This design was run with a modified .lib file in place of the original IHP SG13G2 PDK's. Gate delays, capacitances and power were changed (see the excerpt below), so these are not the results of the original IHP SG13G2. The PDK's .lef, .gds and wire RC files are unchanged.

[config.mk]
export PLATFORM = ihp-sg13g2
export DESIGN_NAME = param_accum
export DESIGN_NICKNAME = d
export VERILOG_FILES = /design/src/rtl/param_accum.sv
export SDC_FILE = /design/constraint.sdc
export NUM_CORES = 1
export LEC_CHECK = 0
export ABC_AREA = 1
export BUFFER_PORTS_ARGS = -buffer_cell sg13g2_buf_2
export CORE_MARGIN = 24
export CORE_UTILIZATION = 30
export DETAILED_ROUTE_END_ITERATION = 8
export LIB_FILES = /design/modified/sg13g2_stdcell_typ_1p20V_25C.lib
export PLACE_DENSITY = 0.56
export RECOVER_POWER = 25
export SLEW_MARGIN = 25
export SYNTH_ARGS = -nofsm -noshare
export SYNTH_HDL_FRONTEND = slang
export SYNTH_SLANG_ARGS = --single-unit
[constraint.sdc]
create_clock -name CLK -period 2.5 [get_ports CLK]
set_clock_uncertainty 0.1 [all_clocks]
set_input_delay 0.5 -clock CLK [delete_from_list [all_inputs] [get_ports CLK]]
set_output_delay 0.5 -clock CLK [all_outputs]
set_load 0.01 [all_outputs]
[src/rtl/param_accum.sv]
// param_accum: sums a programmed number of input beats per frame and queues one result per frame.
// Define PARAM_ACCUM_MINMAX_EN to add the per-frame MIN (0x10) / MAX (0x14) registers.
module param_accum #(
    parameter int DW        = 8,
    parameter int SW        = 8,
    parameter int LEN_W     = 8,
    parameter int OUT_DEPTH = 2
) (
    input  logic             CLK,
    input  logic             RST,
    input  logic [DW-1:0]    din_value,
    input  logic             din_en,
    output logic             din_rdy,
    input  logic [LEN_W-1:0] len_value,
    input  logic             len_en,
    output logic             len_rdy,
    output logic [SW-1:0]    dout_value,
    input  logic             dout_en,
    output logic             dout_rdy,
    input  logic [7:0]       cfg_address,
    input  logic [31:0]      cfg_data_in,
    input  logic             cfg_op,
    input  logic             cfg_en,
    output logic [31:0]      cfg_data_out,
    output logic             cfg_rdy,
    output logic             busy
);

    // Handshake: every channel transfers on a cycle where en && rdy are both high;
    // en without rdy is ignored, and no rdy output depends on any en input.

    localparam int PTR_W = (OUT_DEPTH > 1) ? $clog2(OUT_DEPTH) : 1;
    localparam int CNT_W = $clog2(OUT_DEPTH + 1);

    typedef enum logic [1:0] {
        IDLE  = 2'd0,
        ACCUM = 2'd1,
        HOLD  = 2'd2
    } state_t;

    state_t            state_q, state_d;
    logic [SW-1:0]     sum_q, sum_d;
    logic [LEN_W-1:0]  remaining_q, remaining_d;
    logic              frm_sat_q, frm_sat_d;
    logic              frm_sgn_q, frm_sgn_d;
    logic [2:0]        ctrl_q, ctrl_d;
    logic              ovf_q, ovf_d;
    logic [31:0]       results_q, results_d;
    logic [SW-1:0]     last_q, last_d;
    logic [31:0]       cfg_data_out_q, cfg_data_out_d;
    logic [SW-1:0]     mem_q [OUT_DEPTH];
    logic [SW-1:0]     mem_d [OUT_DEPTH];
    logic [PTR_W-1:0]  wr_ptr_q, wr_ptr_d;
    logic [PTR_W-1:0]  rd_ptr_q, rd_ptr_d;
    logic [CNT_W-1:0]  count_q, count_d;
    logic [SW-1:0]     hold_out_q, hold_out_d;
`ifdef PARAM_ACCUM_MINMAX_EN
    logic [SW-1:0]     min_run_q, min_run_d;
    logic [SW-1:0]     max_run_q, max_run_d;
    logic [SW-1:0]     min_q, min_d;
    logic [SW-1:0]     max_q, max_d;
    logic              first_q, first_d;
    logic [SW-1:0]     new_min, new_max;
`endif

    logic              beat, len_acc, deq, space, enq;
    logic [SW-1:0]     enq_val;
    logic [SW-1:0]     din_ext;
    logic [SW:0]       acc_res;
    logic              ovf_now;
    logic              cfg_wr, cfg_rd;
    logic [31:0]       status_word, rd_data;
    logic              unused_cfg_bits;

    // Returns {overflow, result} for one accumulate step in the frame's mode.
    function automatic logic [SW:0] accum_op(input logic [SW-1:0] a, input logic [SW-1:0] b,
                                             input logic sat, input logic sgn);
        logic [SW:0]   full;
        logic [SW-1:0] res;
        logic          ovf;
        full = {1'b0, a} + {1'b0, b};
        res  = full[SW-1:0];
        if (sgn) ovf = (a[SW-1] == b[SW-1]) && (full[SW-1] != a[SW-1]);
        else     ovf = full[SW];
        if (ovf && sat) begin
            if (sgn) begin
                res = a[SW-1] ? '0 : '1;
                res[SW-1] = a[SW-1];
            end else begin
                res = '1;
            end
        end
        return {ovf, res};
    endfunction

    function automatic logic [PTR_W-1:0] ptr_next(input logic [PTR_W-1:0] p);
        return (p == PTR_W'(OUT_DEPTH - 1)) ? '0 : p + 1'b1;
    endfunction

    assign unused_cfg_bits = &{1'b0, cfg_data_in[31:3]};

    assign busy         = (state_q != IDLE);
    assign len_rdy      = (state_q == IDLE);
    assign din_rdy      = (state_q == ACCUM) && !ctrl_q[2];
    assign dout_rdy     = (count_q != '0);
    assign dout_value   = dout_rdy ? mem_q[rd_ptr_q] : hold_out_q;
    assign cfg_data_out = cfg_data_out_q;
    assign cfg_rdy      = 1'b1;

    always_comb begin
        state_d        = state_q;
        sum_d          = sum_q;
        remaining_d    = remaining_q;
        frm_sat_d      = frm_sat_q;
        frm_sgn_d      = frm_sgn_q;
        ctrl_d         = ctrl_q;
        results_d      = results_q;
        last_d         = last_q;
        cfg_data_out_d = cfg_data_out_q;
        mem_d          = mem_q;
        wr_ptr_d       = wr_ptr_q;
        rd_ptr_d       = rd_ptr_q;
        hold_out_d     = hold_out_q;
`ifdef PARAM_ACCUM_MINMAX_EN
        min_run_d      = min_run_q;
        max_run_d      = max_run_q;
        min_d          = min_q;
        max_d          = max_q;
        first_d        = first_q;
        new_min        = min_run_q;
        new_max        = max_run_q;
`endif

        beat    = din_en && din_rdy;
        len_acc = len_en && len_rdy && (len_value != '0);
        deq     = dout_en && dout_rdy;
        space   = (count_q != CNT_W'(OUT_DEPTH)) || deq;
        din_ext = frm_sgn_q ? SW'($signed(din_value)) : SW'(din_value);
        acc_res = accum_op(sum_q, din_ext, frm_sat_q, frm_sgn_q);
        enq     = 1'b0;
        enq_val = sum_q;
        ovf_now = 1'b0;
        cfg_wr  = cfg_en && cfg_op;
        cfg_rd  = cfg_en && !cfg_op;

        case (state_q)
            IDLE: begin
                if (len_acc) begin
                    remaining_d = len_value;
                    sum_d       = '0;
                    frm_sat_d   = ctrl_q[0];
                    frm_sgn_d   = ctrl_q[1];
                    state_d     = ACCUM;
`ifdef PARAM_ACCUM_MINMAX_EN
                    first_d     = 1'b1;
`endif
                end
            end
            ACCUM: begin
                if (beat) begin
                    ovf_now     = acc_res[SW];
                    sum_d       = acc_res[SW-1:0];
                    remaining_d = remaining_q - 1'b1;
`ifdef PARAM_ACCUM_MINMAX_EN
                    if (first_q || (frm_sgn_q ? ($signed(din_ext) < $signed(min_run_q))
                                              : (din_ext < min_run_q)))
                        new_min = din_ext;
                    if (first_q || (frm_sgn_q ? ($signed(din_ext) > $signed(max_run_q))
                                              : (din_ext > max_run_q)))
                        new_max = din_ext;
                    min_run_d = new_min;
                    max_run_d = new_max;
                    first_d   = 1'b0;
                    if (remaining_q == LEN_W'(1)) begin
                        min_d = new_min;
                        max_d = new_max;
                    end
`endif
                    // Last beat bypasses HOLD when the FIFO can take it this cycle.
                    if (remaining_q == LEN_W'(1)) begin
                        if (space) begin
                            enq     = 1'b1;
                            enq_val = acc_res[SW-1:0];
                            state_d = IDLE;
                        end else begin
                            state_d = HOLD;
                        end
                    end
                end
            end
            HOLD: begin
                if (space) begin
                    enq     = 1'b1;
                    enq_val = sum_q;
                    state_d = IDLE;
                end
            end
            default: state_d = IDLE;
        endcase

        if (enq) begin
            mem_d[wr_ptr_q] = enq_val;
            wr_ptr_d        = ptr_next(wr_ptr_q);
            results_d       = results_q + 32'd1;
            last_d          = enq_val;
        end
        if (deq) begin
            rd_ptr_d   = ptr_next(rd_ptr_q);
            hold_out_d = mem_q[rd_ptr_q];
        end
        count_d = count_q + CNT_W'(enq) - CNT_W'(deq);

        // A fresh overflow wins over a same-cycle W1C clear.
        ovf_d = (ovf_q && !(cfg_wr && (cfg_address == 8'h04) && cfg_data_in[1])) || ovf_now;
        if (cfg_wr && (cfg_address == 8'h00))
            ctrl_d = cfg_data_in[2:0];

        status_word              = '0;
        status_word[0]           = busy;
        status_word[1]           = ovf_q;
        status_word[LEN_W+7:8]   = remaining_q;

        case (cfg_address)
            8'h00:   rd_data = 32'(ctrl_q);
            8'h04:   rd_data = status_word;
            8'h08:   rd_data = results_q;
            8'h0C:   rd_data = 32'(last_q);
`ifdef PARAM_ACCUM_MINMAX_EN
            8'h10:   rd_data = 32'(min_q);
            8'h14:   rd_data = 32'(max_q);
`endif
            default: rd_data = '0;
        endcase
        if (cfg_rd)
            cfg_data_out_d = rd_data;
    end

    always_ff @(posedge CLK) begin
        if (RST) begin
            state_q        <= IDLE;
            sum_q          <= '0;
            remaining_q    <= '0;
            frm_sat_q      <= 1'b0;
            frm_sgn_q      <= 1'b0;
            ctrl_q         <= '0;
            ovf_q          <= 1'b0;
            results_q      <= '0;
            last_q         <= '0;
            cfg_data_out_q <= '0;
            for (int i = 0; i < OUT_DEPTH; i++) mem_q[i] <= '0;
            wr_ptr_q       <= '0;
            rd_ptr_q       <= '0;
            count_q        <= '0;
            hold_out_q     <= '0;
`ifdef PARAM_ACCUM_MINMAX_EN
            min_run_q      <= '0;
            max_run_q      <= '0;
            min_q          <= '0;
            max_q          <= '0;
            first_q        <= 1'b0;
`endif
        end else begin
            state_q        <= state_d;
            sum_q          <= sum_d;
            remaining_q    <= remaining_d;
            frm_sat_q      <= frm_sat_d;
            frm_sgn_q      <= frm_sgn_d;
            ctrl_q         <= ctrl_d;
            ovf_q          <= ovf_d;
            results_q      <= results_d;
            last_q         <= last_d;
            cfg_data_out_q <= cfg_data_out_d;
            mem_q          <= mem_d;
            wr_ptr_q       <= wr_ptr_d;
            rd_ptr_q       <= rd_ptr_d;
            count_q        <= count_d;
            hold_out_q     <= hold_out_d;
`ifdef PARAM_ACCUM_MINMAX_EN
            min_run_q      <= min_run_d;
            max_run_q      <= max_run_d;
            min_q          <= min_d;
            max_q          <= max_d;
            first_q        <= first_d;
`endif
        end
    end

endmodule
[ihp-sg13g2_excerpts/config.mk]
# Some lines of ihp-sg13g2/config.mk
# A value set with ?= is a default, which the design's own settings replace.
export DONT_USE_CELLS += \
sg13g2_lgcp_1 \
sg13g2_sighold \
sg13g2_slgcp_1 \
sg13g2_dfrbp_2
export IO_PLACER_V ?= Metal2
export IO_PLACER_H ?= Metal3
export CORE_MARGIN ?= 17.5
export PLACE_DENSITY ?= 0.65
export MIN_ROUTING_LAYER    ?= Metal2
export MAX_ROUTING_LAYER    ?= Metal5
[ihp-sg13g2_excerpts/tech.lef]
# Some lines of ihp-sg13g2/lef/sg13g2_tech.lef
LAYER Metal2
  TYPE ROUTING ;
  DIRECTION VERTICAL ;
  PITCH 0.48 ;
  WIDTH 0.20 ;
END Metal2
LAYER Metal3
  TYPE ROUTING ;
  DIRECTION HORIZONTAL ;
  PITCH 0.42 ;
  WIDTH 0.20 ;
END Metal3
LAYER Metal4
  TYPE ROUTING ;
  DIRECTION VERTICAL ;
  PITCH 0.48 ;
  WIDTH 0.20 ;
END Metal4
LAYER Metal5
  TYPE ROUTING ;
  DIRECTION HORIZONTAL ;
  PITCH 0.42 ;
  WIDTH 0.20 ;
END Metal5
# Some lines of ihp-sg13g2/lef/sg13g2_stdcell.lef
SITE CoreSite
  CLASS CORE ;
  SIZE 0.48 BY 3.78 ;
END CoreSite
[ihp-sg13g2_excerpts/setRC.tcl]
# Some lines of ihp-sg13g2/setRC.tcl
# Resistance in kohm and capacitance in pF, per um of wire. Final timing uses extracted values instead.
set_layer_rc -layer Metal2 -resistance 2.53519E-03 -capacitance 1.69121E-04
set_layer_rc -layer Metal3 -resistance 1.54329E-03 -capacitance 1.82832E-04
set_layer_rc -layer Metal4 -resistance 6.31424E-04 -capacitance 1.66454E-04
set_layer_rc -layer Metal5 -resistance 6.84051E-04 -capacitance 8.57431E-05
set_wire_rc -signal -resistance 2.07259E-03 -capacitance 1.73072E-04
set_wire_rc -clock -resistance 2.48603E-03 -capacitance 1.44812E-04
[ihp-sg13g2_excerpts/modified/cells.lib]
/* modified .lib: these are not the original PDK's values */
/* Excerpt of the modified library that the flow read. Cells: for some kinds of gate, the type with
   the most instances after synthesis of run 1. It also covers part of the worst setup path after
   synthesis of run 1. Delay tables are given for some arcs of that path, cut to the rows and
   columns near its slews and loads. The other tables are samples, cut to their first index points.
   Other cells, attributes and tables are omitted. */
/* /design/modified/sg13g2_stdcell_typ_1p20V_25C.lib (modified) */
library (sg13g2_stdcell_typ_1p20V_25C) {
  delay_model : table_lookup;
  capacitive_load_unit (1,pf);
  leakage_power_unit : "1pW";
  time_unit : "1ns";
  voltage_unit : "1V";
  nom_voltage : 1.2;
  power_lut_template (POWER_7x7ds1) {
    variable_1 : input_transition_time;
    variable_2 : total_output_net_capacitance;
  }
  lu_table_template (TIMING_DELAY_7x7ds1) {
    variable_1 : input_net_transition;
    variable_2 : total_output_net_capacitance;
  }
  power_lut_template (passive_POWER_7x1ds1) {
    variable_1 : input_transition_time;
  }
  cell (sg13g2_a21oi_1) {
    area : 9.072;
    cell_leakage_power : 140.807;
    pin (Y) {
      direction : "output";
      function : "!((A1*A2)+B1)";
      timing () {
        related_pin : "A1";
        timing_sense : negative_unate;
        timing_type : combinational;
        cell_rise (TIMING_DELAY_7x7ds1) {
          index_1 ("0.0186, 0.0966, 0.174");
          index_2 ("0.001, 0.0234");
          values ( \
            "0.0633288, 0.241249", \
            "0.0980745, 0.285069", \
            "0.117094, 0.32191" \
          );
        }
      }
    }
    pin (A1) {
      direction : "input";
      capacitance : 0.00286322;
      rise_capacitance : 0.00283662;
      fall_capacitance : 0.00288982;
    }
    pin (A2) {
      direction : "input";
      capacitance : 0.00289702;
      rise_capacitance : 0.00294103;
      fall_capacitance : 0.002853;
    }
    pin (B1) {
      direction : "input";
      capacitance : 0.00273438;
      rise_capacitance : 0.00280136;
      fall_capacitance : 0.0026674;
    }
  }
  cell (sg13g2_and2_1) {
    area : 9.072;
    cell_leakage_power : 161.004;
    pin (X) {
      direction : "output";
      function : "(A*B)";
      timing () {
        related_pin : "A";
        timing_sense : positive_unate;
        timing_type : combinational;
        cell_rise (TIMING_DELAY_7x7ds1) {
          index_1 ("0.0186, 0.0966");
          index_2 ("0.001, 0.0234, 0.039");
          values ( \
            "0.078231, 0.159397, 0.210966", \
            "0.116215, 0.198529, 0.250009" \
          );
        }
      }
    }
    pin (A) {
      direction : "input";
      capacitance : 0.00190692;
      rise_capacitance : 0.00190828;
      fall_capacitance : 0.00190556;
    }
    pin (B) {
      direction : "input";
      capacitance : 0.00190209;
      rise_capacitance : 0.00194212;
      fall_capacitance : 0.00186206;
    }
  }
  cell (sg13g2_buf_1) {
    area : 7.2576;
    cell_leakage_power : 136.793;
    pin (X) {
      direction : "output";
      function : "A";
    }
    pin (A) {
      direction : "input";
      capacitance : 0.00208232;
      rise_capacitance : 0.00210931;
      fall_capacitance : 0.00205533;
    }
  }
  cell (sg13g2_buf_2) {
    area : 9.072;
    pin (X) {
      direction : "output";
      function : "A";
      timing () {
        related_pin : "A";
        timing_sense : positive_unate;
        timing_type : combinational;
        cell_fall (TIMING_DELAY_7x7ds1) {
          index_1 ("0.0186, 0.0966, 0.174");
          index_2 ("0.001, 0.0468");
          values ( \
            "0.0750887, 0.150759", \
            "0.119714, 0.196983", \
            "0.149054, 0.228666" \
          );
        }
      }
    }
    pin (A) {
      direction : "input";
      capacitance : 0.00240972;
      rise_capacitance : 0.00244996;
      fall_capacitance : 0.00236948;
    }
  }
  cell (sg13g2_dfrbpq_1) {
    area : 48.9888;
    cell_leakage_power : 418.623;
    pin (Q) {
      direction : "output";
      function : "IQ";
      timing () {
        related_pin : "CLK";
        timing_sense : non_unate;
        timing_type : rising_edge;
        cell_rise (TIMING_DELAY_7x7ds1) {
          index_1 ("0.0186, 0.0966, 0.174");
          index_2 ("0.001, 0.0234, 0.039");
          values ( \
            "0.159438, 0.225987, 0.270169", \
            "0.197761, 0.264896, 0.309197", \
            "0.223943, 0.290955, 0.335244" \
          );
        }
      }
    }
    pin (CLK) {
      direction : "input";
      capacitance : 0.00207726;
      rise_capacitance : 0.00222701;
      fall_capacitance : 0.00190255;
      internal_power () {
        rise_power (passive_POWER_7x1ds1) {
          index_1 ("0.0186, 0.0966, 0.174");
          values ( \
            "0.00806416, 0.00778216, 0.00780144" \
          );
        }
      }
    }
    pin (D) {
      direction : "input";
      capacitance : 0.00106471;
      rise_capacitance : 0.00105715;
      fall_capacitance : 0.00107229;
    }
    pin (RESET_B) {
      direction : "input";
      capacitance : 0.00381499;
      rise_capacitance : 0.00382244;
      fall_capacitance : 0.00380879;
    }
    ff (IQ,IQN) {
      clear : "RESET_B'";
      clocked_on : "CLK";
      next_state : "D";
    }
  }
  cell (sg13g2_inv_1) {
    area : 5.4432;
    cell_leakage_power : 63.0032;
    pin (Y) {
      direction : "output";
      function : "!(A)";
      timing () {
        related_pin : "A";
        timing_sense : negative_unate;
        timing_type : combinational;
        cell_fall (TIMING_DELAY_7x7ds1) {
          index_1 ("0.0186, 0.0966");
          index_2 ("0.001, 0.0234");
          values ( \
            "0.0204803, 0.0743126", \
            "0.0408747, 0.121385" \
          );
        }
      }
    }
    pin (A) {
      direction : "input";
      capacitance : 0.00301082;
      rise_capacitance : 0.00306516;
      fall_capacitance : 0.0029565;
    }
  }
  cell (sg13g2_nand2_1) {
    area : 7.2576;
    cell_leakage_power : 72.3086;
    pin (Y) {
      direction : "output";
      function : "!(A*B)";
      internal_power () {
        related_pin : "B";
        rise_power (POWER_7x7ds1) {
          index_1 ("0.0186, 0.0966, 0.174");
          index_2 ("0.001, 0.0234, 0.039");
          values ( \
            "0.0010358, 0.00111414, 0.00110104", \
            "0.000954796, 0.00104186, 0.00104462", \
            "0.00101657, 0.00100911, 0.00102882" \
          );
        }
      }
    }
    pin (A) {
      direction : "input";
      capacitance : 0.00222217;
      rise_capacitance : 0.00225428;
      fall_capacitance : 0.00219005;
    }
    pin (B) {
      direction : "input";
      capacitance : 0.00229315;
      rise_capacitance : 0.00238394;
      fall_capacitance : 0.00220235;
    }
  }
  cell (sg13g2_nand2_2) {
    area : 10.8864;
    pin (Y) {
      direction : "output";
      function : "!(A*B)";
      timing () {
        related_pin : "B";
        timing_sense : negative_unate;
        timing_type : combinational;
        cell_fall (TIMING_DELAY_7x7ds1) {
          index_1 ("0.174, 0.3294");
          index_2 ("0.001, 0.0468, 0.078");
          values ( \
            "0.0820425, 0.233975, 0.315469", \
            "0.101428, 0.294061, 0.385337" \
          );
        }
      }
    }
    pin (A) {
      direction : "input";
      capacitance : 0.00430555;
      rise_capacitance : 0.00437685;
      fall_capacitance : 0.00423425;
    }
    pin (B) {
      direction : "input";
      capacitance : 0.00439911;
      rise_capacitance : 0.00458328;
      fall_capacitance : 0.00421494;
    }
  }
  cell (sg13g2_nand3_1) {
    area : 9.072;
    pin (Y) {
      direction : "output";
      function : "!(A*B*C)";
      timing () {
        related_pin : "A";
        timing_sense : negative_unate;
        timing_type : combinational;
        cell_fall (TIMING_DELAY_7x7ds1) {
          index_1 ("0.0966, 0.174, 0.3294");
          index_2 ("0.001, 0.0234");
          values ( \
            "0.0805279, 0.251814", \
            "0.0993345, 0.292702", \
            "0.125449, 0.361" \
          );
        }
      }
    }
    pin (A) {
      direction : "input";
      capacitance : 0.00221742;
      rise_capacitance : 0.00224512;
      fall_capacitance : 0.00218973;
    }
    pin (B) {
      direction : "input";
      capacitance : 0.00231731;
      rise_capacitance : 0.00239848;
      fall_capacitance : 0.00223613;
    }
    pin (C) {
      direction : "input";
      capacitance : 0.00229396;
      rise_capacitance : 0.00238719;
      fall_capacitance : 0.00220073;
    }
  }
  cell (sg13g2_nand4_1) {
    area : 10.8864;
    pin (Y) {
      direction : "output";
      function : "!(A*B*C*D)";
      timing () {
        related_pin : "A";
        timing_sense : negative_unate;
        timing_type : combinational;
        cell_fall (TIMING_DELAY_7x7ds1) {
          index_1 ("0.0186, 0.0966, 0.174, 0.3294");
          index_2 ("0.001, 0.0234");
          values ( \
            "0.066285, 0.274004", \
            "0.0966092, 0.312621", \
            "0.117975, 0.351184", \
            "0.148555, 0.420876" \
          );
        }
      }
    }
    pin (A) {
      direction : "input";
      capacitance : 0.00221069;
      rise_capacitance : 0.0022349;
      fall_capacitance : 0.00218648;
    }
    pin (B) {
      direction : "input";
      capacitance : 0.00231796;
      rise_capacitance : 0.00239237;
      fall_capacitance : 0.00224354;
    }
    pin (C) {
      direction : "input";
      capacitance : 0.00233238;
      rise_capacitance : 0.00241658;
      fall_capacitance : 0.00224818;
    }
    pin (D) {
      direction : "input";
      capacitance : 0.00230949;
      rise_capacitance : 0.00240338;
      fall_capacitance : 0.00221561;
    }
  }
  cell (sg13g2_nor2_1) {
    area : 7.2576;
    cell_leakage_power : 53.071;
    pin (Y) {
      direction : "output";
      function : "!(A+B)";
    }
    pin (A) {
      direction : "input";
      capacitance : 0.00294946;
      rise_capacitance : 0.00292181;
      fall_capacitance : 0.0029771;
    }
    pin (B) {
      direction : "input";
      capacitance : 0.00283149;
      rise_capacitance : 0.00290299;
      fall_capacitance : 0.00275998;
    }
  }
  cell (sg13g2_nor3_2) {
    area : 16.3296;
    pin (Y) {
      direction : "output";
      function : "!(A+B+C)";
      timing () {
        related_pin : "B";
        timing_sense : negative_unate;
        timing_type : combinational;
        cell_rise (TIMING_DELAY_7x7ds1) {
          index_1 ("0.0186, 0.0966, 0.174");
          index_2 ("0.001, 0.0468");
          values ( \
            "0.0724612, 0.301722", \
            "0.0999528, 0.334307", \
            "0.116262, 0.363636" \
          );
        }
      }
      timing () {
        related_pin : "C";
        timing_sense : negative_unate;
        timing_type : combinational;
        cell_rise (TIMING_DELAY_7x7ds1) {
          index_1 ("0.0186, 0.0966, 0.174, 0.3294");
          index_2 ("0.001, 0.0468");
          values ( \
            "0.0518536, 0.283949", \
            "0.0778707, 0.31678", \
            "0.093846, 0.351062", \
            "0.115795, 0.417545" \
          );
        }
      }
    }
    pin (A) {
      direction : "input";
      capacitance : 0.0055869;
      rise_capacitance : 0.00552309;
      fall_capacitance : 0.00565071;
    }
    pin (B) {
      direction : "input";
      capacitance : 0.00557925;
      rise_capacitance : 0.00557765;
      fall_capacitance : 0.00558084;
    }
    pin (C) {
      direction : "input";
      capacitance : 0.00540469;
      rise_capacitance : 0.00557086;
      fall_capacitance : 0.00523852;
    }
  }
  cell (sg13g2_o21ai_1) {
    area : 9.072;
    cell_leakage_power : 111.443;
    pin (Y) {
      direction : "output";
      function : "!((A1+A2)*B1)";
      timing () {
        related_pin : "A1";
        timing_sense : negative_unate;
        timing_type : combinational;
        cell_rise (TIMING_DELAY_7x7ds1) {
          index_1 ("0.0186, 0.0966");
          index_2 ("0.001, 0.0234, 0.039");
          values ( \
            "0.0741941, 0.248226, 0.367392", \
            "0.105837, 0.284196, 0.403676" \
          );
        }
      }
      internal_power () {
        related_pin : "B1";
        rise_power (POWER_7x7ds1) {
          index_1 ("0.0186, 0.0966, 0.174");
          index_2 ("0.001, 0.0234");
          values ( \
            "0.00126008, 0.0016422", \
            "0.00114597, 0.00146658", \
            "0.00125629, 0.00135895" \
          );
        }
      }
    }
    pin (A1) {
      direction : "input";
      capacitance : 0.00296696;
      rise_capacitance : 0.00304848;
      fall_capacitance : 0.00288545;
    }
    pin (A2) {
      direction : "input";
      capacitance : 0.00293973;
      rise_capacitance : 0.00310424;
      fall_capacitance : 0.00277522;
    }
    pin (B1) {
      direction : "input";
      capacitance : 0.00282447;
      rise_capacitance : 0.00290367;
      fall_capacitance : 0.00274528;
    }
  }
  cell (sg13g2_or4_1) {
    area : 14.5152;
    cell_leakage_power : 76.9476;
    pin (X) {
      direction : "output";
      function : "(A+B+C+D)";
      timing () {
        related_pin : "A";
        timing_sense : positive_unate;
        timing_type : combinational;
        cell_rise (TIMING_DELAY_7x7ds1) {
          index_1 ("0.0186, 0.0966");
          index_2 ("0.001, 0.0234");
          values ( \
            "0.087815, 0.178348", \
            "0.143819, 0.234153" \
          );
        }
      }
    }
    pin (A) {
      direction : "input";
      capacitance : 0.00188913;
      rise_capacitance : 0.00189874;
      fall_capacitance : 0.00187952;
    }
    pin (B) {
      direction : "input";
      capacitance : 0.00182292;
      rise_capacitance : 0.00184854;
      fall_capacitance : 0.0017973;
    }
    pin (C) {
      direction : "input";
      capacitance : 0.001799;
      rise_capacitance : 0.00183622;
      fall_capacitance : 0.0017618;
    }
    pin (D) {
      direction : "input";
      capacitance : 0.00173907;
      rise_capacitance : 0.0018152;
      fall_capacitance : 0.00166295;
    }
  }
  cell (sg13g2_tiehi) {
    area : 7.2576;
    cell_leakage_power : 63.8727;
    pin (L_HI) {
      direction : "output";
      function : "1";
    }
  }
  cell (sg13g2_xor2_1) {
    area : 14.5152;
    cell_leakage_power : 147.854;
    pin (X) {
      direction : "output";
      function : "(A^B)";
      timing () {
        related_pin : "A";
        timing_sense : non_unate;
        timing_type : combinational;
        cell_rise (TIMING_DELAY_7x7ds1) {
          index_1 ("0.0186, 0.0966, 0.174");
          index_2 ("0.001, 0.0234, 0.039");
          values ( \
            "0.0775186, 0.25168, 0.370964", \
            "0.115288, 0.295372, 0.415044", \
            "0.138402, 0.332152, 0.452825" \
          );
        }
      }
    }
    pin (A) {
      direction : "input";
      capacitance : 0.00626234;
      rise_capacitance : 0.00633688;
      fall_capacitance : 0.0061878;
    }
    pin (B) {
      direction : "input";
      capacitance : 0.00559781;
      rise_capacitance : 0.00568628;
      fall_capacitance : 0.00550935;
    }
  }
}
The following results are with the modified .lib, not the original.
The excerpt's cells in the synthesized netlist of run 1
{"cell_type": "nand2_1", "n": 134, "total_area_um2": 972.5}
{"cell_type": "dfrbpq_1", "n": 124, "total_area_um2": 6074.6}
{"cell_type": "inv_1", "n": 121, "total_area_um2": 658.6}
{"cell_type": "o21ai_1", "n": 100, "total_area_um2": 907.2}
{"cell_type": "nor2_1", "n": 88, "total_area_um2": 638.7}
{"cell_type": "a21oi_1", "n": 60, "total_area_um2": 544.3}
{"cell_type": "nand3_1", "n": 43, "total_area_um2": 390.1}
{"cell_type": "buf_1", "n": 36, "total_area_um2": 261.3}
{"cell_type": "xor2_1", "n": 11, "total_area_um2": 159.7}
{"cell_type": "nand4_1", "n": 6, "total_area_um2": 65.3}
{"cell_type": "nor3_2", "n": 4, "total_area_um2": 65.3}
{"cell_type": "and2_1", "n": 4, "total_area_um2": 36.3}
{"cell_type": "nand2_2", "n": 3, "total_area_um2": 32.7}
{"cell_type": "buf_2", "n": 2, "total_area_um2": 18.1}
{"cell_type": "or4_1", "n": 1, "total_area_um2": 14.5}
{"cell_type": "tiehi", "n": 1, "total_area_um2": 7.3}
{"cell_type": "types not in the excerpt (11)", "n": 106, "total_area_um2": 1067.8}
{"cell_type": "all cells", "n": 844, "total_area_um2": 11914.3}

Cell delays on the worst setup path before layout of run 1
Ideal clock, no wire load.
{"block": "synth_path_start", "path_type": "input-to-reg", "port_arrival_ns": 0.5000}
{"cell_type": "inv_1", "arc": "A->Y", "edges": "rise->fall", "input_slew_ns": 0.0000, "load_pF": 0.0056, "cell_delay_ns": 0.0253}
{"cell_type": "nor3_2", "arc": "B->Y", "edges": "fall->rise", "input_slew_ns": 0.0207, "load_pF": 0.0267, "cell_delay_ns": 0.2021}
{"cell_type": "nand2_2", "arc": "B->Y", "edges": "rise->fall", "input_slew_ns": 0.2280, "load_pF": 0.0114, "cell_delay_ns": 0.1264}
{"cell_type": "nand2_2", "arc": "A->Y", "edges": "fall->rise", "input_slew_ns": 0.0805, "load_pF": 0.0045, "cell_delay_ns": 0.0483}
{"cell_type": "nand4_1", "arc": "A->Y", "edges": "rise->fall", "input_slew_ns": 0.0383, "load_pF": 0.0024, "cell_delay_ns": 0.0868}
{"cell_type": "buf_2", "arc": "A->X", "edges": "fall->fall", "input_slew_ns": 0.0799, "load_pF": 0.0148, "cell_delay_ns": 0.1334}
{"cell_type": "nor3_2", "arc": "C->Y", "edges": "fall->rise", "input_slew_ns": 0.0461, "load_pF": 0.0114, "cell_delay_ns": 0.1142}
{"cell_type": "nand4_1", "arc": "A->Y", "edges": "rise->fall", "input_slew_ns": 0.1259, "load_pF": 0.0024, "cell_delay_ns": 0.1183}
{"cell_type": "buf_2", "arc": "A->X", "edges": "fall->fall", "input_slew_ns": 0.0942, "load_pF": 0.0152, "cell_delay_ns": 0.1423}
{"cell_type": "nor3_2", "arc": "C->Y", "edges": "fall->rise", "input_slew_ns": 0.0472, "load_pF": 0.0127, "cell_delay_ns": 0.1213}
{"cell_type": "nand4_1", "arc": "A->Y", "edges": "rise->fall", "input_slew_ns": 0.1347, "load_pF": 0.0121, "cell_delay_ns": 0.2184}
{"cell_type": "nor3_2", "arc": "C->Y", "edges": "fall->rise", "input_slew_ns": 0.2065, "load_pF": 0.0127, "cell_delay_ns": 0.1666}
{"cell_type": "nand3_1", "arc": "A->Y", "edges": "rise->fall", "input_slew_ns": 0.1562, "load_pF": 0.0044, "cell_delay_ns": 0.1234}
{"cell_type": "nand2_1", "arc": "A->Y", "edges": "fall->rise", "input_slew_ns": 0.0966, "load_pF": 0.0022, "cell_delay_ns": 0.0562}
{"cell_type": "nor2b_1", "arc": "B_N->Y", "edges": "rise->rise", "input_slew_ns": 0.0419, "load_pF": 0.0011, "cell_delay_ns": 0.0921}
{"block": "synth_capture", "t_arrival_ns": 2.2752, "required_ns": 2.2758, "path_slack_ns": 0.0005}

The following results are with the modified .lib, not the original.
==> metrics, run 1 <==
status finished with violations; violated checks max-fanout violations; CP dominant cell by count nand2_1; synthesized instance count approximately 840; CTS H-tree depth 5; Tot Pwr 4.522 mW; WP data arrival around 2.5 ns; layout cell share with drive strength beyond 1 about 9.7%; clock sink count ~120; Power Density around 290 nW/um^2; gpl congestion between 0.4 and 0.5; Post-DRT Antenna Nets 0; Yosys top cell by area dfrbpq_1; kind of start point of the critical path flop; Die W approximately 250 um; largest net degree at the start of global routing 17; Worst-path clk slew 0.03 ns; worst path cell trace nor2_1 > nand2_1 > nor2_1 > nand2_2 > nand2_2 > nand4_1 > nor3_2 > nand4_1 > nor3_2 > buf_1 > nand3_1 > nand2b_1 > nor2_2 > nand2_1 > nand2_1 > nand3_1 > inv_1; area grow syn2layout 29.89%; switching portion of total power 21.01%; DR vias around 5900; part of the cycle the worst path needs between 80% and 90%; setup violators final 0; CTS tree built; RSZ-0062 raised after global routing false; combinational share of power 7.4%; crit-path max cell delay roughly 0.21 ns; Crit Path Category flop to flop; Root Buffer buf_8; Psw 0.9501 mW; count of cell types in the netlist 27; total CTS buffers between 40 and 50; Seq cells post-synth around 120; synthesized cell area roughly 12000 um^2; slew margin rel. between 80% and 90%; Total GRT Usage between 5 and 6%; Ant. Diodes 0; Vert. Die Dim between 200 and 250 um; I/O Pins ~110; CTS Buffer Depth 3; Final Critical Period around 2.2 ns; Total Wirelength 24390 um; placed instance area 13940 um^2; clock power share 47.1%; critical path data required time between 2 and 3 ns; # DRC 0; Cells after DPL roughly 1100; CP Capture Type flop; Tapcell Cnt 0; 1st-iter DRT viols 253; fin area between 15000 and 20000 um^2; Starting Density between 30% and 40%; CORE AREA slightly below 40000 um^2; most common cell after layout, fill and taps aside nand2_1; DR pass1 iterations 4; max-fanout violation count 1; Die ar. 61150 um^2; LEAKAGE about 1700 nW; Yosys warnings 1; vias in the first global route approximately 6000; Max Fclk between 0.4 and 0.5 GHz; sequential-to-total area share from yosys stat around half; most frequent cells in the layout 133 x nand2_1, 129 x buf_1, 125 x tiehi; TNS Setup 0 ns; Via density 5.057; hold crit path type primary input to flop; initial antenna violation count 0; Mapped Avg Cell Area around 14 um^2; maximum fanout along the worst path 5; WL/cell roughly 21 um; post-DP HPWL between 15000 and 20000 um; layout filler cell count between 2000 and 3000; wire length of the first global-routing pass 37970 um; Sequential Power Share a little under half; FP Rows 52; fin. max-slew vios 0; clock latency at the later pin of the worst-skew pair 0.46 ns; internal cell power about 3.6 mW; Final nets between 1000 and 1500; Max VDD drop 9899 uV; Non-Filler Instances around 1200; total of max-cap violations 0; grt ovf 0; Yosys top cell area share ~50%; Slew @ Worst Pin 0.3931 ns; IO Port Bufs between 70 and 80; Fin. Hold Viols 0; Synth area leaders dfrbpq_1 51%, nand2_1 8.2%, o21ai_1 7.6%; CP max-delay cell dfrbpq_1
## worst paths after layout
kind                               startpoint                          to  slack, ns  cells past startpoint
setup / recovery  remaining_q[2]$_SDFFE_PP0P_  results_q[19]$_SDFFE_PP0P_       0.25                     17
hold / removal                 cfg_data_in[0]      ctrl_q[0]$_SDFFE_PP0P_       0.19                      3
setup reg to reg  remaining_q[2]$_SDFFE_PP0P_  results_q[19]$_SDFFE_PP0P_       0.25                     17
hold reg to reg    results_q[31]$_SDFFE_PP0P_  results_q[31]$_SDFFE_PP0P_       0.23                      1
## final cells by class
| class | instances | area, um^2 | area share [%] |
|---|---|---|---|
| clock buffer | 53 | 1533 | 9.906 |
| sequential | 124 | 6076 | 39.26 |
| inverter | 122 | 665.9 | 4.302 |
| multi-input combinational | 559 | 4899 | 31.65 |
| tie | 125 | 907.2 | 5.862 |
| timing repair buffer | 176 | 1395 | 9.015 |
## logic make-up after synthesis
family          count (synthesis)  synth area share (%)
flops                         124                 50.99
compound gates                189                 14.95
other cells                     1               0.06092
buf+inv                       160                 7.934
xor+xnor                       14                 1.706
simple gates                  356                 24.37
## layer usage
layer / GRT usage [%] / vias up / share of wire (%) / wire length [um]
Metal3: 8.575 / 54 / 43 / 10450
Metal5: 0 / - / 0.082 / 20
Metal4: 0 / 2 / 1.6 / 388
Metal1: - / 3347 / - / -
Metal2: 13.39 / 2458 / 55 / 13530
## Yosys cell counts, drive strengths merged
cell,n
nor3,20
or4,1
inv,122
nand2b,39
nand3b,3
nand3,43
nand2,137
a21oi,60
xor2,11
o21ai,100
a221oi,3
nor2b,8
nor4,6
tiehi,1
nand4,6
and2,4
nor2,88
a22oi,24
a21o,2
xnor2,3
and3,1
buf,38
dfrbpq,124
## critical path: cells and delay by family (launching register included)
| kind | cells | cell delay (ns) |
|---|---|---|
| simple gates | 15 | 1.64 |
| flops | 1 | 0.21 |
| buf+inv | 2 | 0.16 |
## flip-flops by register name (all words and copies together), names as in the netlist
register      flops
last_q            8
cfg_data_out     32
mem_q            16
wr_ptr_q          1
remaining_q       8
state_q           2
ovf_q             1
sum_q             8
hold_out_q        8
rd_ptr_q          1
results_q        32
frm_sat_q         1
frm_sgn_q         1
count_q           2
ctrl_q            3
## power groups by stage
stage / logic, mW / registers (mW) / clock network, mW
after detailed placement: 0.335 / 2.08 / 0
after CTS: 0.338 / 2.06 / 2.17
after global routing: 0.391 / 2.06 / 2.28
after floorplan: 0.208 / 2.06 / 0
final: 0.336 / 2.06 / 2.13
after global placement: 0.333 / 2.07 / 0
## timing repair
| item | in CTS | in global routing |
|---|---|---|
| gates resized for setup | 0 | 4 |
| setup endpoints to repair | 0 | 7 |
| setup buffers | 0 | 7 |
| hold buffers | 0 | 0 |
## metrics by stage
step	worst slack [ns]	hold WS [ns]	utilization, %
floorplan	0.0005376	0.1799	-
global placement	-0.01893	0.2102	35.60
detailed placement	-0.06158	0.2001	35.60
CTS	0.1767	0.1738	39.52
global route	0.006334	0.1769	39.53
finish	0.2520	0.1945	39.53
Power figures use the tool's default switching activity.
==> inputs of run 2 (changes only) <==
--- a/config.mk
+++ b/config.mk
@@ -5,15 +5,15 @@
 export SDC_FILE = /design/constraint.sdc
 export NUM_CORES = 1
 export LEC_CHECK = 0
-export ABC_AREA = 1
+export ABC_AREA = 0
 export BUFFER_PORTS_ARGS = -buffer_cell sg13g2_buf_2
 export CORE_MARGIN = 24
 export CORE_UTILIZATION = 30
 export DETAILED_ROUTE_END_ITERATION = 8
 export LIB_FILES = /design/modified/sg13g2_stdcell_typ_1p20V_25C.lib
-export PLACE_DENSITY = 0.56
+export PLACE_DENSITY = 0.55
 export RECOVER_POWER = 25
-export SLEW_MARGIN = 25
+export SLEW_MARGIN = 20
 export SYNTH_ARGS = -nofsm -noshare
 export SYNTH_HDL_FRONTEND = slang
 export SYNTH_SLANG_ARGS = --single-unit
The following results are with the modified .lib, not the original.
==> run 2 against run 1 <==
  * Register-to-register slack better by 0.05 ns
  * Maximum frequency grew 2.5%
  * Global-route usage rose by 0.44 points
  * The flow still finishes with violations (max-fanout violations)
  * Worst setup slack better by 0.054 ns
  * Non-clock buffer count is 11 higher
  * Synthesized cell count fell by 0.24%
  * Power is 2.6% lower
  * Critical path depth down 7
  * Design area up 5.6%
  * Cell count fell by 2.8%
==> metrics, run 2 <==
clock sink count 124 (unchanged); CP delay by family, top compound AO/OA/AOI/OAI gates; I/O Pins 108 (unchanged); r2r setup slk 0.31 ns (+0.05 ns); combinational share of power 5.5% (-1.9 points); layout cell share with drive strength beyond 1 9.938% (+0.27 points); Top FF cell, synth dfrbpq_1; Synth area leaders dfrbpq_1 46%, nor2_1 6.9%, a21oi_1 4.5%; initial antenna violation count 0 (unchanged); WL Metal4 523 um (+35%); Vert. Die Dim 257.0 um (+3.9%); largest net degree at the start of global routing 17 (unchanged); maximum fanout along the worst path 6 (+1); Via density 5.737 (+13%); Tot Pwr 4.406 mW (-2.6%); Post-DRT Antenna Nets 0 (unchanged); CTS H-tree depth 5 (unchanged); Max VDD drop 4489 uV (-55%); setup violators final 0 (unchanged); Metal3 WL 13380 um (+28%); grt ovf 0 (unchanged); final setup margin 0.3064 ns (+0.05444 ns); total CTS buffers 49 (unchanged); sequential-to-total area share from yosys stat 46.38% (-4.6 points); Fin. Hold Viols 0 (unchanged); LEAKAGE 1868 nW (+12%); Seq cells post-synth 124 (unchanged); crit-path max cell delay 0.24 ns (+0.03 ns); RSZ-0062 raised after global routing false; area grow syn2layout 24.80%; Slew @ Worst Pin 0.5143 ns (+0.1211 ns); CP max-delay cell dfrbpq_1; synthesized instance count 842 (-0.24%); count of cell types in the netlist 35 (+30%); max-fanout violation count 1 (unchanged); Yosys top cell area share 46.38% (-4.6 points); Root Buffer buf_8; CORE AREA 42620 um^2 (+8.9%); Ant. Diodes 0 (unchanged); storage element area 6075 um^2 (about the same); gpl congestion 0.5303 (+11%); WL/cell 25.33 um (+20%); Yosys top cell by area dfrbpq_1; WP data arrival 2.40 ns (-0.08 ns); synthesized cell area 13100 um^2 (+9.9%); CTS tree built; Max Fclk 0.4559 GHz (+2.5%); DRT Metal2 WL 14640 um (+8.2%); most frequent cells in the layout 136 x buf_1, 125 x tiehi, 124 x nor2_1, 124 x dfrbpq_1, 65 x a21oi_1; switching portion of total power 20.14% (-0.87 points); Total Wirelength 28550 um (+17%); clock power share 48.9% (+1.8 points); placed instance area 14870 um^2 (+6.7%); violated checks max-fanout violations; Mapped Avg Cell Area 15.56 um^2 (+10%); layout filler cell count 2734 (+6.3%); Die W 257.0 um (+3.9%); Psw 0.8875 mW (-6.6%); critical path data required time 2.71 ns (-0.02 ns); wire length of the first global-routing pass 44290 um (+17%); DR vias 6466 (+10%); Total GRT Usage 5.808% (+0.44 points); FP Rows 54 (+3.8%); Post-synth top cells 124 x dfrbpq_1, 124 x nor2_1, 65 x a21oi_1; IO Port Bufs 77 (unchanged); part of the cycle the worst path needs 87.74% (-2.2 points); setup repair bufs after CTS 0 (unchanged); internal cell power 3.517 mW (-1.5%); # DRC 0 (unchanged); worst path cell trace nand2_1 > o21ai_1 > a21o_1 > a21o_1 > buf_1 > nand4_1 > buf_1 > and4_1 > nor3_1 > a21oi_1; # resized after CTS 0 (unchanged); Tapcell Cnt 0 (unchanged); fin area 16350 um^2 (+5.6%); vias in the first global route 6583 (+9.8%); CTS Buffer Depth 3 (unchanged); kind of start point of the critical path flop; Yosys warnings 1 (unchanged); Sequential Power Share 45.5% (about the same); status finished with violations; hold crit path type primary input to flop; Final nets 1188 (-2.6%); 1st-iter DRT viols 323 (+28%); Die ar. 66020 um^2 (+8.0%); most common cell after layout, fill and taps aside buf_1; CP bufs+invs 2 (unchanged); Post-Place Worst Slack -0.01225 ns (+0.04933 ns); Starting Density 30.73% (+0.30 points); Power Density 269.6 nW/um^2 (-7.7%); Crit Path Category flop to flop; Post-CTS Hold Buffers 0 (unchanged); fin. max-slew vios 0 (unchanged); total of max-cap violations 0 (unchanged); post-DP HPWL 22320 um (+15%); clock latency at the later pin of the worst-skew pair 0.45 ns (about the same); slew margin rel. 79.49% (-4.8 points); area occupied by multi-input gates 6209 um^2 (+27%); Top Metal Used Metal4; CP Capture Type flop; Final Critical Period 2.194 ns (-0.05444 ns); TNS Setup 0 ns (unchanged); Worst-path clk slew 0.03 ns (about the same); DR pass1 iterations 5 (+1)
-- run 2: cells by family (layout without fill, tap and decap cells) --
| kind of cell | after synthesis | after routing | synth area share [%] |
|---|---|---|---|
| other | 1 | 125 | 0.05541 |
| buffers and inverters | 104 | 265 | 6.165 |
| AND/OR/NAND/NOR | 370 | 370 | 24.66 |
| AO/OA/AOI/OAI | 170 | 170 | 13.46 |
| multiplexers | 32 | 32 | 4.738 |
| flip-flops | 124 | 124 | 46.38 |
| XOR/XNOR | 41 | 41 | 4.544 |
-- run 2: worst reg2reg max path: cells and delay by family (launching register included) --
family | cells | stage delay [ns]
DFF | 1 | 0.24
and+or+nand+nor | 4 | 0.60
AOI/OAI and AO/OA | 4 | 0.79
buffers and inverters | 2 | 0.32
-- run 2: through the flow --
stage	hold WS (ns)	cells	util (%)
after floorplan	0.2057	966	-
after global placement	0.2086	1074	34.90
after detailed placement	0.2132	1074	34.90
after CTS	0.1389	1127	38.50
after global routing	0.1476	1127	38.35
final	0.1661	1127	38.35
-- run 2: path summary, 6_finish.rpt --
| kind | start | end | cells after the start |
|---|---|---|---|
| worst max-delay path | sum_q[0]$_SDFFE_PP0P_ | mem_q[8]$_SDFFE_PP0P_ | 10 |
| worst min-delay path | cfg_data_in[0] | ctrl_q[0]$_SDFFE_PP0P_ | 3 |
| worst max register to register | sum_q[0]$_SDFFE_PP0P_ | mem_q[8]$_SDFFE_PP0P_ | 10 |
| worst min register to register | cfg_data_out[24]$_SDFFE_PP0P_ | cfg_data_out[24]$_SDFFE_PP0P_ | 2 |
-- run 2: layer usage --
metal,vias to the layer above,track usage [%]
Metal5,-,0
Metal4,0,0.03960
Metal3,102,9.766
Metal2,2888,13.81
Metal1,3476,-
-- run 2: area by class of cell --
cell class,instances,area share (%)
tie,125,5.550
clock buffer,53,9.380
inverter,25,0.8325
multi-input combinational,613,37.98
sequential,124,37.16
timing repair buffer,187,9.091
-- run 2: power by group through the flow --
| stage | Clock [mW] | Combinational, mW | Sequential [mW] |
|---|---|---|---|
| after floorplan | 0 | 0.157 | 2.02 |
| after global placement | 0 | 0.239 | 2.03 |
| after CTS | 2.19 | 0.242 | 2.01 |
| after detailed placement | 0 | 0.240 | 2.03 |
| final | 2.16 | 0.243 | 2.01 |
| after global routing | 2.29 | 0.278 | 2.01 |
==> inputs of run 3 (changes only) <==
--- a/config.mk
+++ b/config.mk
@@ -13,6 +13,7 @@
 export LIB_FILES = /design/modified/sg13g2_stdcell_typ_1p20V_25C.lib
 export PLACE_DENSITY = 0.55
 export RECOVER_POWER = 25
+export SETUP_SLACK_MARGIN = 0.4
 export SLEW_MARGIN = 20
 export SYNTH_ARGS = -nofsm -noshare
 export SYNTH_HDL_FRONTEND = slang
The following results are with the modified .lib, not the original.
==> run 3 against run 2 <==
  * First-iteration DRC count up 14%
  * Cell count grew 3.2%
  * Design area is 4.0% higher
  * The flow still finishes with violations (max-fanout violations)
  * Combinational power up 5%
  * Sequential power hardly changed
  * Critical path type is now flop to primary output
  * Wire length up 2.4%
  * Flip-flop and latch count unchanged
==> metrics, run 3 (synthesis gave the netlist of run 2 again) <==
Setup crit start count_q[0]$_SDFF_PP0_; CTS Buffer Depth 3 (unchanged); Tapcell Cnt 0 (unchanged); Crit Path Category flop to primary output; hold crit path type primary input to flop; Worst-path clk slew 0.03 ns (about the same); Post-Place Worst Slack -0.01626 ns (-0.004014 ns); final setup margin 0.3598 ns (+0.05336 ns); 1st-iter DRT viols 368 (+14%); Sequential Power Share 45.6% (about the same); Total GRT Usage 5.795% (-0.013 points); Starting Density 30.73% (unchanged); clock sink count 124 (unchanged); # DRC 0 (unchanged); CORE AREA 42620 um^2 (unchanged); FP Rows 54 (unchanged); worst reg2reg startpoint sum_q[2]$_SDFFE_PP0P_; combinational share of power 5.8% (+0.3 points); wire length of the first global-routing pass 44250 um (about the same); DR vias 6580 (+1.8%); clock latency at the later pin of the worst-skew pair 0.46 ns (about the same); WL/cell 25.13 um (-0.78%); most common cell after layout, fill and taps aside buf_1; post-DP HPWL 22520 um (+0.88%); violated checks max-fanout violations; RSZ-0062 raised after global routing true; Via density 5.658 (-1.4%); setup violators final 0 (unchanged); IO Port Bufs 77 (unchanged); Cells after DPL 1073 (-0.093%); Final nets 1224 (+3.0%); grt ovf 0 (unchanged); r2r worst-path depth 10 (unchanged); Hold Path Stages 3 (unchanged); kind of start point of the critical path flop; Die W 257.0 um (unchanged); Die ar. 66020 um^2 (unchanged); Vert. Die Dim 257.0 um (unchanged); CTS tree built; internal cell power 3.525 mW (+0.23%); Fin. Hold Viols 0 (unchanged); switching portion of total power 19.95% (-0.19 points); clock power share 48.6% (-0.3 points); WP data arrival 1.54 ns (-0.86 ns); gpl congestion 0.5021 (-5.3%); Post-DRT Antenna Nets 0 (unchanged); DR pass1 iterations 4 (-1); part of the cycle the worst path needs 85.61% (-2.1 points); layout cell share with drive strength beyond 1 15.99% (+6.1 points); CTS H-tree depth 5 (unchanged); Total Wirelength 29230 um (+2.4%); Power Density 259.1 nW/um^2 (-3.9%); Ant. Diodes 0 (unchanged); maximum fanout along the worst path 8 (+2); largest net degree at the start of global routing 17 (unchanged); I/O Pins 108 (unchanged); Root Buffer buf_8; Final Critical Period 2.140 ns (-0.05336 ns); Non-Filler Instances 1163 (+3.2%); max-fanout violation count 1 (unchanged); most frequent cells in the layout 152 x buf_1, 125 x tiehi, 121 x nor2_1; total of max-cap violations 0 (unchanged); final core utilization 39.89% (+1.5 points); initial antenna violation count 0 (unchanged); LEAKAGE 1826 nW (-2.2%); Max VDD drop 18880 uV (+320%); Psw 0.8789 mW (-0.97%); total CTS buffers 49 (unchanged); status finished with violations; critical path data required time 1.90 ns (-0.81 ns); vias in the first global route 6818 (+3.6%); fin. max-slew vios 0 (unchanged); Max Fclk 0.4672 GHz (+2.5%); area grow syn2layout 29.81%; slew margin rel. 84.79% (+5.3 points); Slew @ Worst Pin 0.3813 ns (-0.1330 ns); CP Capture Type primary output; Hold Startpoint cfg_data_in[2]; Min Hold Slack 0.1531 ns (-0.01300 ns)
run 3: cell types whose count changed in the layout (fill, tap and decap cells not counted), sizes merged:
cell,previous run,this run
buf,240,276
run 3: power groups by stage:
stage          registers (mW)  logic [mW]  clock network, mW
2_1_floorplan            2.02       0.163                  0
3_3_place_gp             2.03       0.236                  0
3_5_place_dp             2.03       0.238                  0
4_1_cts                  2.01       0.241               2.17
5_1_grt                  2.01       0.291               2.27
6_report                 2.01       0.255               2.14
run 3: per-stage QoR:
step	total power [mW]	TNS (ns)	area, um^2
CTS	4.418	0	16550
global placement	2.263	0	14890
detailed placement	2.265	-0.03114	14890
floorplan	2.180	0	14130
finish	4.405	0	17000
global route	4.572	0	17000
run 3: per-layer routing:
metal	up-vias	GRT usage [%]	wire length, um
Metal1	3560	-	-
Metal2	2948	13.75	15310
Metal4	2	0	351
Metal3	70	9.798	13550
Metal5	-	0	13
run 3: cell type report:
class                   instances  area [um^2]
repair buffers                223         1843
fillers                      2740        25620
tie cells                     125        907.2
inverters                      25        136.1
clock buffers                  53         1533
flip-flops and latches        124         6089
multi-input cells             613         6494
run 3: worst paths after layout:
kind                                    to  slack [ns]
max reg2reg          mem_q[0]$_SDFFE_PP0P_        0.41
min                 ctrl_q[2]$_SDFFE_PP0P_        0.15
min reg2reg  cfg_data_out[30]$_SDFFE_PP0P_        0.22
max                          dout_value[4]        0.36
run 3: what timing repair did:
action | CTS | global route
endpoints found under the setup margin | 42 | 50
gates resized for setup | 9 | 64
hold buffers | 0 | 0
pin swaps | 13 | 43
gates cloned | 0 | 0
setup buffers | 11 | 26
run 3: critical path, cell delays in order (launching register included):
cell      delay [ns]
dfrbpq_1        0.23
nor2_1          0.15
buf_1           0.30
mux2_1          0.29
buf_2           0.12
